<file path="config.mk">
export PLATFORM = ihp-sg13g2
export DESIGN_NAME = hex_monitor_flat
export DESIGN_NICKNAME = d
export VERILOG_FILES = /design/src/rtl/hex_monitor_if.sv /design/src/rtl/hex_monitor.sv /design/src/flat_wrapper.sv
export SDC_FILE = /design/constraint.sdc
export NUM_CORES = 1
export LEC_CHECK = 0
export BUFFER_PORTS_ARGS = -buffer_cell sg13g2_buf_4
export CORE_UTILIZATION = 45
export CTS_CLUSTER_DIAMETER = 120
export DETAILED_ROUTE_END_ITERATION = 12
export GPL_ROUTABILITY_DRIVEN = 0
export PLACE_DENSITY = 0.73
export SLEW_MARGIN = 20
export SYNTH_ARGS = -nofsm -noshare
export SYNTH_HDL_FRONTEND = slang
export SYNTH_SLANG_ARGS = --single-unit
</file>
<file path="constraint.sdc">
create_clock -name clk_i -period 5.2 [get_ports clk_i]
set_input_delay 0.52 -clock clk_i [delete_from_list [all_inputs] [get_ports clk_i]]
set_output_delay 0.52 -clock clk_i [all_outputs]
set_load 0.01 [all_outputs]
</file>
<file path="src/rtl/hex_monitor_if.sv">
// Bundle of segment inputs, event-FIFO read port and committed-state outputs of hex_monitor.
// The master side drives the segment buses and rd_en; the slave side is the monitor.
interface hex_monitor_if #(
  parameter int unsigned FifoDepth = 8
);
  localparam int unsigned CountW = $clog2(FifoDepth) + 1;

  logic [5:0][6:0]    hex;       // [d] = HEXd, active-low, bit 6 = g .. bit 0 = a
  logic               rd_en;
  logic               ev_valid;
  logic [2:0]         ev_digit;
  logic [3:0]         ev_value;
  logic               ev_err;
  logic [23:0]        values;
  logic [5:0]         invalid;
  logic [CountW-1:0]  count;
  logic               overflow;

  modport master (
    output hex, rd_en,
    input  ev_valid, ev_digit, ev_value, ev_err, values, invalid, count, overflow
  );

  modport slave (
    input  hex, rd_en,
    output ev_valid, ev_digit, ev_value, ev_err, values, invalid, count, overflow
  );
endinterface

</file>
<file path="src/rtl/hex_monitor.sv">
// Seven-segment read-back monitor: per-digit glitch filter, glyph decode and
// an event FIFO (first-word-fall-through) logging every committed digit change.
module hex_monitor #(
  parameter int unsigned StableCycles = 4,
  parameter int unsigned FifoDepth    = 8
) (
  input  logic          clk_i,
  input  logic          reset_i,
  hex_monitor_if.slave  mon_io
);
  localparam int unsigned CntW   = (StableCycles > 2) ? $clog2(StableCycles) : 1;
  localparam int unsigned PtrW   = $clog2(FifoDepth);
  localparam int unsigned CountW = PtrW + 1;
  localparam logic [CntW-1:0]   CntMax = CntW'(StableCycles - 1);
  localparam logic [CntW-1:0]   CntPre = CntW'(StableCycles - 2);
  localparam logic [CountW-1:0] Full   = CountW'(FifoDepth);
  localparam logic [6:0]        Blank  = 7'h7F;

  // Returns {err, value}; illegal patterns decode to value 0.
  function automatic logic [4:0] decode(input logic [6:0] pat);
    case (pat)
      7'h40:   decode = 5'h00;
      7'h79:   decode = 5'h01;
      7'h24:   decode = 5'h02;
      7'h30:   decode = 5'h03;
      7'h19:   decode = 5'h04;
      7'h12:   decode = 5'h05;
      7'h02:   decode = 5'h06;
      7'h78:   decode = 5'h07;
      7'h00:   decode = 5'h08;
      7'h10:   decode = 5'h09;
      7'h08:   decode = 5'h0A;
      7'h03:   decode = 5'h0B;
      7'h46:   decode = 5'h0C;
      7'h21:   decode = 5'h0D;
      7'h06:   decode = 5'h0E;
      7'h0E:   decode = 5'h0F;
      default: decode = 5'h10;
    endcase
  endfunction

  logic [5:0][6:0]      cand_q, cand_d;
  logic [5:0][6:0]      comm_q, comm_d;
  logic [5:0][CntW-1:0] cnt_q, cnt_d;
  logic [5:0]           pend_q, pend_d;
  logic                 ovf_q, ovf_d;
  logic [7:0]           mem_q [FifoDepth];
  logic [PtrW-1:0]      wptr_q, wptr_d, rptr_q, rptr_d;
  logic [CountW-1:0]    count_q, count_d;

  logic                 found, pop, push;
  logic [2:0]           push_sel;
  logic [5:0]           grant;
  logic [4:0]           push_dec;
  logic [7:0]           push_data;
  logic [7:0]           head;
  logic [5:0][4:0]      comm_dec;

  always_comb begin
    found    = 1'b0;
    push_sel = '0;
    for (int d = 0; d < 6; d++) begin
      if (pend_q[d] && !found) begin
        found    = 1'b1;
        push_sel = 3'(d);
      end
    end

    pop  = mon_io.rd_en && (count_q != '0);
    // A full FIFO still accepts a push when the head leaves on the same edge.
    push = found && ((count_q != Full) || pop);

    grant = '0;
    if (push) begin
      grant[push_sel] = 1'b1;
    end
    push_dec  = decode(comm_q[push_sel]);
    push_data = {push_sel, push_dec};

    cand_d = cand_q;
    cnt_d  = cnt_q;
    comm_d = comm_q;
    pend_d = pend_q & ~grant;
    ovf_d  = ovf_q;
    for (int d = 0; d < 6; d++) begin
      if (mon_io.hex[d] != cand_q[d]) begin
        cand_d[d] = mon_io.hex[d];
        cnt_d[d]  = '0;
      end else if (cnt_q[d] != CntMax) begin
        cnt_d[d] = cnt_q[d] + 1'b1;
        if ((cnt_q[d] == CntPre) && (cand_q[d] != comm_q[d])) begin
          comm_d[d] = cand_q[d];
          // An unpushed event for this digit is overwritten by the newer one.
          if (pend_d[d]) begin
            ovf_d = 1'b1;
          end
          pend_d[d] = 1'b1;
        end
      end
    end

    wptr_d  = push ? wptr_q + 1'b1 : wptr_q;
    rptr_d  = pop  ? rptr_q + 1'b1 : rptr_q;
    count_d = count_q + CountW'(push) - CountW'(pop);
  end

  always_ff @(posedge clk_i) begin
    if (reset_i) begin
      cand_q  <= {6{Blank}};
      comm_q  <= {6{Blank}};
      cnt_q   <= '0;
      pend_q  <= '0;
      ovf_q   <= 1'b0;
      wptr_q  <= '0;
      rptr_q  <= '0;
      count_q <= '0;
    end else begin
      cand_q  <= cand_d;
      comm_q  <= comm_d;
      cnt_q   <= cnt_d;
      pend_q  <= pend_d;
      ovf_q   <= ovf_d;
      wptr_q  <= wptr_d;
      rptr_q  <= rptr_d;
      count_q <= count_d;
    end
  end

  always_ff @(posedge clk_i) begin
    if (!reset_i && push) begin
      mem_q[wptr_q] <= push_data;
    end
  end

  always_comb begin
    head            = mem_q[rptr_q];
    mon_io.ev_valid = (count_q != '0);
    mon_io.ev_digit = mon_io.ev_valid ? head[7:5] : 3'd0;
    mon_io.ev_err   = mon_io.ev_valid ? head[4]   : 1'b0;
    mon_io.ev_value = mon_io.ev_valid ? head[3:0] : 4'd0;
    mon_io.count    = count_q;
    mon_io.overflow = ovf_q;
  end

  always_comb begin
    mon_io.values  = '0;
    mon_io.invalid = '0;
    for (int d = 0; d < 6; d++) begin
      comm_dec[d]             = decode(comm_q[d]);
      mon_io.values[4*d +: 4] = comm_dec[d][3:0];
      mon_io.invalid[d]       = comm_dec[d][4];
    end
  end
endmodule

</file>
<file path="src/flat_wrapper.sv">
// flat-port wrapper written by rule: the top's interface ports become plain ports
module hex_monitor_flat 
#(
  parameter int unsigned StableCycles = 4,
  parameter int unsigned FifoDepth    = 8
)
  (clk_i, reset_i, mon_io_hex, mon_io_rd_en, mon_io_ev_valid, mon_io_ev_digit, mon_io_ev_value, mon_io_ev_err, mon_io_values, mon_io_invalid, mon_io_count, mon_io_overflow);
  hex_monitor_if #(.FifoDepth(FifoDepth)) mon_io_i ();
  input  logic clk_i;
  input  logic reset_i;
  input wire logic [$bits(mon_io_i.hex)-1:0] mon_io_hex;
  input wire logic [$bits(mon_io_i.rd_en)-1:0] mon_io_rd_en;
  output wire logic [$bits(mon_io_i.ev_valid)-1:0] mon_io_ev_valid;
  output wire logic [$bits(mon_io_i.ev_digit)-1:0] mon_io_ev_digit;
  output wire logic [$bits(mon_io_i.ev_value)-1:0] mon_io_ev_value;
  output wire logic [$bits(mon_io_i.ev_err)-1:0] mon_io_ev_err;
  output wire logic [$bits(mon_io_i.values)-1:0] mon_io_values;
  output wire logic [$bits(mon_io_i.invalid)-1:0] mon_io_invalid;
  output wire logic [$bits(mon_io_i.count)-1:0] mon_io_count;
  output wire logic [$bits(mon_io_i.overflow)-1:0] mon_io_overflow;
  assign mon_io_i.hex = mon_io_hex;
  assign mon_io_i.rd_en = mon_io_rd_en;
  assign mon_io_ev_valid = mon_io_i.ev_valid;
  assign mon_io_ev_digit = mon_io_i.ev_digit;
  assign mon_io_ev_value = mon_io_i.ev_value;
  assign mon_io_ev_err = mon_io_i.ev_err;
  assign mon_io_values = mon_io_i.values;
  assign mon_io_invalid = mon_io_i.invalid;
  assign mon_io_count = mon_io_i.count;
  assign mon_io_overflow = mon_io_i.overflow;
  hex_monitor #(.StableCycles(StableCycles), .FifoDepth(FifoDepth)) u_core (.clk_i(clk_i), .reset_i(reset_i), .mon_io(mon_io_i));
endmodule
</file>
==> results of run 1 <==
cell usage after synthesis, drive strengths merged:
cell type / instances
a221oi: 10
or3: 8
a22oi: 26
xor2: 48
nand2b: 33
or4: 8
nor2: 99
inv: 50
mux4: 16
and4: 10
tiehi: 1
xnor2: 51
nand3: 55
nand2: 75
buf: 125
o21ai: 80
nor3: 44
mux2: 77
and2: 16
nor2b: 25
nand3b: 16
nor4: 32
or2: 97
and3: 6
nand4: 39
a21o: 5
a21oi: 65
dfrbpq: 180
final cells by class:
type | instances | area, sq um | share of cell area [%]
Timing Repair Buffer | 175 | 1910 | 7.84
Clock buffer | 49 | 1500 | 6.18
Clock inverter | 12 | 65.3 | 0.268
Sequential cell | 180 | 8820 | 36.2
Tie cell | 180 | 1310 | 5.37
Multi-Input combinational cell | 941 | 10500 | 43.0
Inverter | 50 | 278 | 1.14
power by group through the flow:
stage | combinational (mW) | sequential (mW) | clock (mW)
2_1_floorplan | 0.0534 | 1.84 | 0
3_3_place_gp | 0.0827 | 1.85 | 0
3_5_place_dp | 0.0842 | 1.85 | 0
4_1_cts | 0.0846 | 1.83 | 1.39
5_1_grt | 0.0970 | 1.83 | 1.45
6_report | 0.0859 | 1.83 | 1.37
cell families after synthesis:
kind of cell    count (synthesis)  synth area share, %
simple gates                  563                 25.1
compound gates                186                 8.73
flops                         180                 42.6
buf+inv                       175                 6.83
xor+xnor                       99                 6.94
mux                            93                 9.73
other cells                     1               0.0351
worst paths after layout:
kind	from	to	slack (ns)
setup / recovery	u_core.pend_q[1]	u_core.mem_q[5][2]	2.55
hold / removal	u_core.cnt_q[6]	u_core.cnt_q[6]	0.29
setup reg to reg	u_core.pend_q[1]	u_core.mem_q[5][2]	2.55
hold reg to reg	u_core.cnt_q[6]	u_core.cnt_q[6]	0.29
sequential cells by signal (all words and copies together), names as in the netlist, named ones only:
name                    flops
u_core.mon_io.count         4
u_core.rptr_q               3
u_core.mem_q               64
u_core.mon_io.overflow      1
u_core.pend_q               6
u_core.cnt_q               12
u_core.wptr_q               3
u_core.comm_q              42
u_core.cand_q              42
critical path: stages, from the launching register on:
cell	delay (ns)
dfrbpq_1	0.29
nor2_2	0.08
a221oi_1	0.40
buf_1	0.28
mux2_2	0.18
nand3_1	0.20
buf_1	0.19
nor3_1	0.18
a22oi_1	0.13
nand3_1	0.08
buf_1	0.18
buf_1	0.21
mux2_1	0.13
through the flow:
| step | power, mW | instance area (sq um) | std cells | worst slack, ns | utilization, % |
|---|---|---|---|---|---|
| after detailed placement | 1.93 | 22800 | 1526 | 2.57 | 50.2 |
| after global routing | 3.38 | 24300 | 1587 | 2.33 | 53.7 |
| final | 3.29 | 24300 | 1587 | 2.55 | 53.7 |
| after floorplan | 1.90 | 22000 | 1476 | 3.36 | - |
| after CTS | 3.31 | 24300 | 1587 | 2.58 | 53.7 |
| after global placement | 1.93 | 22800 | 1526 | 2.67 | 50.2 |
routing by layer:
| layer | up-vias | global-route usage, % | wire (microns) |
|---|---|---|---|
| Metal1 | 5015 | - | - |
| Metal2 | 4307 | 19.9 | 19400 |
| Metal5 | - | 0 | 0 |
| Metal3 | 216 | 13.6 | 17800 |
| Metal4 | 0 | 0.0908 | 975 |
==> reports/results.ini, run 1 <==
[status]
violations=max-fanout violations
status=finished, violations left

[critical_path]
rr_worst_depth=12
end_kind=register
crit_arrival_ns=2.90
worstSetupStartpointType=register
crit_required_ns=5.45
worstSetupPathType=reg -> reg
cp_max_fo=8

[clocking]
cts_hold_buf=0
cts_max_level=5
cts_sinks=180
clock-root-buffer=buf_8
cts.repair.resized=0
cts_buffers=49
clk_latency_ns=0.37
cts_tree=built
clock_path_buffers=3
clk_pin_slew_worst_paths_ns=0.03
cts_setup_buffers=0

[global_route]
first_global_vias=9693
grt_pass1_wl_microns=61800
overflow=0
track_usage_pct=8.24
grt_antenna_before_repair=0
grt_max_degree=17

[timing]
clock_skew_ns=0.00863
maxSlewViolCount=0
fin_crit_sh_pct=50.9
fin_crit_ns=2.65
worst_pin_slew_ns=0.449
drv_fanout=1
fin_tns_setup_ns=0
report.final.setup_viol=0
rsz0062_at_grt=no
hold_violations=0
hold_ws_ns=0.285
relSlewSlack_pct=82.1
achievable-frequency_mhz=378

[floorplan]
ios=89
die_w_microns=249
start_util_pct=45.7
die_y_microns=249
core_sq_mm=0.0453
rows=56
die_area_sq_mm=0.0622
taps=0

[cells_and_area]
layout.nets=1622
final_cell_mix=dfrbpq_1, tiehi, nor2_1, or2_1, buf_4
fillCellCount=2500
syn2layout_area_growth_pct=17.6
drive_above_1_share_pct=9.64
diodes=0

[routing]
drt-initial-drc-count=639
routed_wl_microns=38200
drc_errors=0
first_pass_iters=5
avgViaCountPerCell=6.01
wire_per_inst_microns=24.1
dr_total_vias=9538
antenna_left=0

[job]
maxCapViolCount=0

[pwr]
p_sw_mw=0.505
p_comb_share_pct=2.6
power.share.switching_pct=15.4
power.leakage_nw=1450
p_int_mw=2.78
pwr-share-seq_pct=55.7
power_frac_clock_pct=41.7
vdd_ir_drop_max_v=0.00391
powerDensity_mw_per_mm2=135

[yosys]
yosysTopAreaCellShare_pct=42.6
ys_ff_latch=180
synth_warnings=1
yosysSeqAreaShare_pct=42.6
synthTopCellsByArea=dfrbpq_1, mux2_1, or2_1
synth_area_sq_mm=0.0207
synthCells=1297
synth_top_area_cell=dfrbpq_1
synth.avg_cell_area_sq_um=16.0
yosysUniqueCellTypes=39

[place]
io_buffers=88
hpwlAfterDp_microns=29500

[worst_hold_path]
worstHoldPathCells=1
min_path_type=reg -> reg

Note: power is estimated with default switching activity, not from simulation.
==> run 2, diff against run 1 <==
PLACE_DENSITY = 0.76   (was 0.73)
clock period = 2.42 ns   (was 5.2 ns; I/O delays follow)
==> run 2 against run 1 <==
Against the previous run:
- the flow still finishes with violations (max-fanout violations)
- final area grew 0.60%
- register-to-register slack lost 2.4 ns
- hold slack got worse by 0.25 ns
- flip-flop and latch count unchanged
- sequential power increased by 120%
- global-route usage about the same
- die area unchanged
- sequential share of layout area shrank 0.22 points
- largest power group unchanged
- highest routed layer is now Metal5
==> reports/results.ini, run 2 (synthesis results as in run 1) <==
[status]
status=finished, violations left
violations=max-fanout violations

[floorplan]
die_w_microns=249
rows=56
die_y_microns=249
core_sq_mm=0.0453
start_util_pct=45.7
die_area_sq_mm=0.0622
ios=89
taps=0

[cells_and_area]
top_register=u_core.mem_q
largest_reg_flops=64
diodes=0
drive_above_1_share_pct=9.92
top_regs=u_core.mem_q (64), u_core.cand_q (42), u_core.comm_q (42)
seq_area_sq_mm=0.00882
final_cell_area_sq_mm=0.0245
layout.nets=1638
fillCellCount=2480
final_cell_mix=dfrbpq_1, tiehi, nor2_1, or2_1, buf_1
fin_util_pct=54.0
multiInputGateArea_sq_mm=0.0105
syn2layout_area_growth_pct=18.3
stdcell_count=1603

[critical_path]
path_common_cell=buf_1
crit_arrival_ns=2.47
slowest_delay_ns=0.26
worstSetupPathType=reg -> reg
crit_family=buffers and inverters
crit_path_start=u_core.pend_q[1]
worst-path-stages=12
crit_slowest_cell=dfrbpq_1
worst-path-buf-inv=4
rr_worst_depth=12
end_kind=register
worstSetupStartpointType=register
r2r-start=u_core.pend_q[1]
crit_required_ns=2.67
cp_max_fo=8
cp_cell_sequence=buf_1 > buf_1 > nor2b_1 > a21o_1 > a221oi_1 > nand3_1 > buf_1 > nor3_1 > a22oi_1 > nand3_1 > buf_1 > mux2_1

[routing]
antenna_left=0
metal2Wirelength_microns=20200
wl_metal3_microns=17200
drc_errors=0
drt-initial-drc-count=635
dr_total_vias=9428
wire_per_inst_microns=24.1
avgViaCountPerCell=5.88
first_pass_iters=4
routed_wl_microns=38600
wl_metal4_microns=1140

[timing]
report.final.setup_viol=0
hold_violations=0
rsz0062_at_grt=no
worst_pin_slew_ns=0.441
fin_crit_sh_pct=91.6
relSlewSlack_pct=82.4
drv_fanout=1
achievable-frequency_mhz=451
clock_skew_ns=0.00761
fin_crit_ns=2.22
fin_tns_setup_ns=0
maxSlewViolCount=0
worst_slack_ns=0.202

[place]
place_ws_ns=0.0756
placed_cell_area_sq_mm=0.0228
hpwlAfterDp_microns=29600
dp.cells=1535
io_buffers=88

[pwr]
power.share.switching_pct=15.5
pwr-share-seq_pct=55.7
p_sw_mw=1.10
vdd_ir_drop_max_v=0.0165
powerDensity_mw_per_mm2=289
p_comb_share_pct=2.6
power_frac_clock_pct=41.7
power.leakage_nw=1450
p_int_mw=5.98

[clocking]
cts_buffers=49
cts_hold_buf=0
cts_tree=built
clk_pin_slew_worst_paths_ns=0.03
clock_path_buffers=3
clock-root-buffer=buf_8
cts_sinks=180
clk_latency_ns=0.37
cts_max_level=5

[job]
maxCapViolCount=0

[global_route]
track_usage_pct=8.25
grt_pass1_wl_microns=61700
grt_max_degree=17
overflow=0
first_global_vias=9580
grt_antenna_before_repair=0

[worst_hold_path]
min_path_type=in -> reg
worstHoldPathCells=2
hold_start=reset_i

[run 2: through the flow]
step / power (mW) / hold slack, ns
after global routing: 7.27 / 0.0159
after CTS: 7.10 / 0.0198
after floorplan: 4.08 / 0.252
after global placement: 4.15 / 0.263
final: 7.08 / 0.0385
after detailed placement: 4.15 / 0.273
[run 2: timing repair]
item	in CTS	in global routing
gates resized for setup	0	0
hold endpoints to repair	0	0
setup buffers	0	7
setup endpoints to repair	0	40
[run 2: cell type report]
class	count	area share [%]
clock buffers	49	6.14
flip-flops and latches	180	36.0
inverters	50	1.13
clock inverters	12	0.267
repair buffers	191	8.40
multi-input cells	941	42.7
tie cells	180	5.34
[run 2: power groups by stage]
stage / logic [mW] / clock network, mW / registers (mW)
after floorplan: 0.115 / 0 / 3.96
after global placement: 0.177 / 0 / 3.97
after detailed placement: 0.180 / 0 / 3.97
after CTS: 0.182 / 2.98 / 3.94
after global routing: 0.208 / 3.12 / 3.94
final: 0.186 / 2.95 / 3.94
[run 2: worst paths after layout]
path,endpoint,slack (ns)
max,u_core.mem_q[7][2],0.20
min,u_core.wptr_q[1],0.04
max reg2reg,u_core.mem_q[7][2],0.20
min reg2reg,u_core.cnt_q[6],0.28
[run 2: layer usage]
metal / GRT usage, % / share of wire [%] / up-vias
Metal2: 20.4 / 52 / 4177
Metal5: 0 / 0.016 / -
Metal3: 13.2 / 45 / 211
Metal4: 0.105 / 3.0 / 4
Metal1: - / - / 5036
==> run 3, diff against run 2 <==
ABC_AREA = 1   (was default)
==> run 3 against run 2 <==
Against the previous run:
- the run still ends with max-fanout violations unresolved
- combinational power rose to 3.4 times the previous value
- global-route usage up 0.20 points
- largest power group unchanged
- clock skew fell by 0.00085 ns
- area after synthesis down 3.5%
- die area fell by 3.0%
- hold slack worse by 0.0060 ns
- clock power hardly changed
- via count rose by 6.5%
- register-to-register slack improved by 0.03 ns
- critical path depth increased by 6
- first-iteration DRC count decreased by 6.1%
- flip-flop and latch count did not move
==> reports/results.ini, run 3 <==
[yosys]
synth_compound_area_share_pct=11.8
yosys.area_share.simple_pct=28.3
yosysSeqAreaShare_pct=44.2
yosysTopAreaCellShare_pct=44.2
synth.area.mux_share_pct=0.636
synth_top_area_cell=dfrbpq_1
synthTopCellsByArea=dfrbpq_1, nand2_1, a21oi_1
synthCells=1449
ys_ff_latch=180
yosysUniqueCellTypes=38
synth.avg_cell_area_sq_um=13.8
synth_comb_area_leader=simple AND/OR/NAND/NOR gates
synth_most_common_cell=nand2_1
ys_top_cells_by_count=nand2_1, dfrbpq_1, inv_1
synth_area_sq_mm=0.0200
synth-xor-area-share_pct=5.81
synthFlopType=dfrbpq_1
synth_warnings=1

[worst_hold_path]
min_path_type=in -> reg
worstHoldPathCells=2

[floorplan]
die_area_sq_mm=0.0604
start_util_pct=45.7
die_y_microns=246
rows=55
taps=0
ios=89
die_w_microns=246
core_sq_mm=0.0437

[routing]
wire_per_inst_microns=21.7
antenna_left=0
drc_errors=0
routed_wl_microns=38500
avgViaCountPerCell=5.68
dr_total_vias=10000
drt-initial-drc-count=596
first_pass_iters=4

[global_route]
track_usage_pct=8.44
grt_max_degree=17
grt_pass1_wl_microns=62200
grt_antenna_before_repair=0
first_global_vias=10000
overflow=0

[pwr]
p_int_mw=6.24
powerDensity_mw_per_mm2=319
p_sw_mw=1.38
power_frac_clock_pct=38.6
power.share.switching_pct=18.1
vdd_ir_drop_max_v=0.00725
power.leakage_nw=1380
p_comb_share_pct=8.4
pwr-share-seq_pct=52.9

[timing]
hold_violations=0
fin_crit_ns=2.19
achievable-frequency_mhz=457
clock_skew_ns=0.00675
maxSlewViolCount=0
drv_fanout=1
fin_crit_sh_pct=90.5
worst_pin_slew_ns=0.438
relSlewSlack_pct=82.5
report.final.setup_viol=0

[cells_and_area]
final_cell_mix=nand2_1, inv_1, dfrbpq_1, tiehi, a21oi_1
layout.nets=1804
diodes=0
top_register=u_core.mem_q
top_regs=u_core.mem_q (64), u_core.cand_q (42), u_core.comm_q (42)
largest_reg_flops=64
drive_above_1_share_pct=10.8
syn2layout_area_growth_pct=19.6
stdcell_count=1769
fillCellCount=2417
final_common_cell=nand2_1
fin_util_pct=54.7

[clocking]
cts_sinks=180
clk_latency_ns=0.37
clock-root-buffer=buf_8
cts_tree=built
cts_buffers=49
clk_pin_slew_worst_paths_ns=0.03
clock_path_buffers=3
cts_max_level=5

[critical_path]
slowest_delay_ns=0.22
worstSetupPathType=reg -> reg
cp_max_fo=8
cp_cell_sequence=nor2_2 > nand4_1 > nand2_2 > buf_1 > buf_1 > nand2_1 > o21ai_1 > nor2_2 > inv_2 > nor2_1 > nand2_1 > nor2_1 > nor2_1 > nand2b_2 > nor2_2 > buf_1 > nand3_1 > nand2_1
crit_slowest_cell=nand4_1
end_kind=register
crit_required_ns=2.67
worstSetupStartpointType=register
crit_arrival_ns=2.44
rr_worst_depth=18

[status]
status=finished, violations left
violations=max-fanout violations

[place]
hpwlAfterDp_microns=30300
io_buffers=88
dp.cells=1698

[job]
maxCapViolCount=0

## run 3: cell count changes in the layout (fill, tap and decap cells not counted), moves of 29 or more
cell / delta
a21oi_1: +64
buf_1: -29
inv_1: +120
mux2_1: -66
nand2_1: +137
nor2_1: +31
or2_1: -96
## run 3: path summary, 6_finish.rpt
path                          from  slack (ns)            endpoint
setup / recovery  u_core.pend_q[2]        0.23  u_core.mem_q[6][4]
hold / removal      mon_io_hex[24]        0.03   u_core.cand_q[24]
setup reg to reg  u_core.pend_q[2]        0.23  u_core.mem_q[6][4]
hold reg to reg    u_core.cnt_q[4]        0.27     u_core.cnt_q[4]
## run 3: what timing repair did
action                                  in CTS  in global routing
gates resized for setup                      0                  0
setup buffers                                0                  4
hold buffers                                 0                  6
endpoints found under the setup margin       0                 12
hold endpoints to repair                     0                  6
## run 3: per-layer routing
metal | vias to the layer above | routed length (microns) | track usage [%] | share of wire, %
Metal2 | 4471 | 20700 | 21.6 | 54
Metal5 | - | 38 | 0 | 0.099
Metal3 | 241 | 16500 | 13.1 | 43
Metal4 | 2 | 1170 | 0 | 3.0
Metal1 | 5330 | - | - | -
## run 3: critical path, delay by kind of cell (launching register included)
kind	cells	cell delay [ns]
AND/OR/NAND/NOR	13	1.26
buffers and inverters	4	0.55
flip-flops	1	0.19
AO/OA/AOI/OAI	1	0.07
## run 3: through the flow
step | hold slack [ns] | setup TNS (ns) | cell area [sq um] | power (mW) | worst slack [ns]
finish | 0.0325 | 0 | 23900 | 7.62 | 0.230
detailed placement | 0.266 | 0 | 22200 | 4.70 | 0.211
CTS | 0.000961 | 0 | 23800 | 7.65 | 0.208
floorplan | 0.251 | 0 | 21300 | 4.42 | 0.719
global route | 0.000459 | -0.00313 | 23900 | 7.88 | -0.00313
global placement | 0.262 | 0 | 22200 | 4.69 | 0.344
## run 3: power by group through the flow
| stage | Combinational [mW] | Sequential, mW | Clock [mW] |
|---|---|---|---|
| after detailed placement | 0.630 | 4.07 | 0 |
| after floorplan | 0.362 | 4.05 | 0 |
| final | 0.641 | 4.04 | 2.95 |
| after global placement | 0.622 | 4.07 | 0 |
| after CTS | 0.635 | 4.04 | 2.98 |
| after global routing | 0.715 | 4.04 | 3.12 |
## run 3: kinds of logic (layout without fill, tap and decap cells)
logic type | Yosys count | in the layout
buffers and inverters | 263 | 404
xor gates and xnor gates | 80 | 80
DFF | 180 | 180
and+or+nand+nor | 665 | 665
AOI/OAI and AO/OA | 253 | 253
muxes | 7 | 7
other | 1 | 180
## run 3: final cells by class
type	instances	area, sq um	share of cell area (%)
Multi-Input combinational cell	1005	9300	38.9
Sequential cell	180	8820	36.9
Timing Repair Buffer	168	1930	8.07
Clock buffer	49	1500	6.29
Tie cell	180	1310	5.47
Inverter	175	978	4.09
Clock inverter	12	65.3	0.273
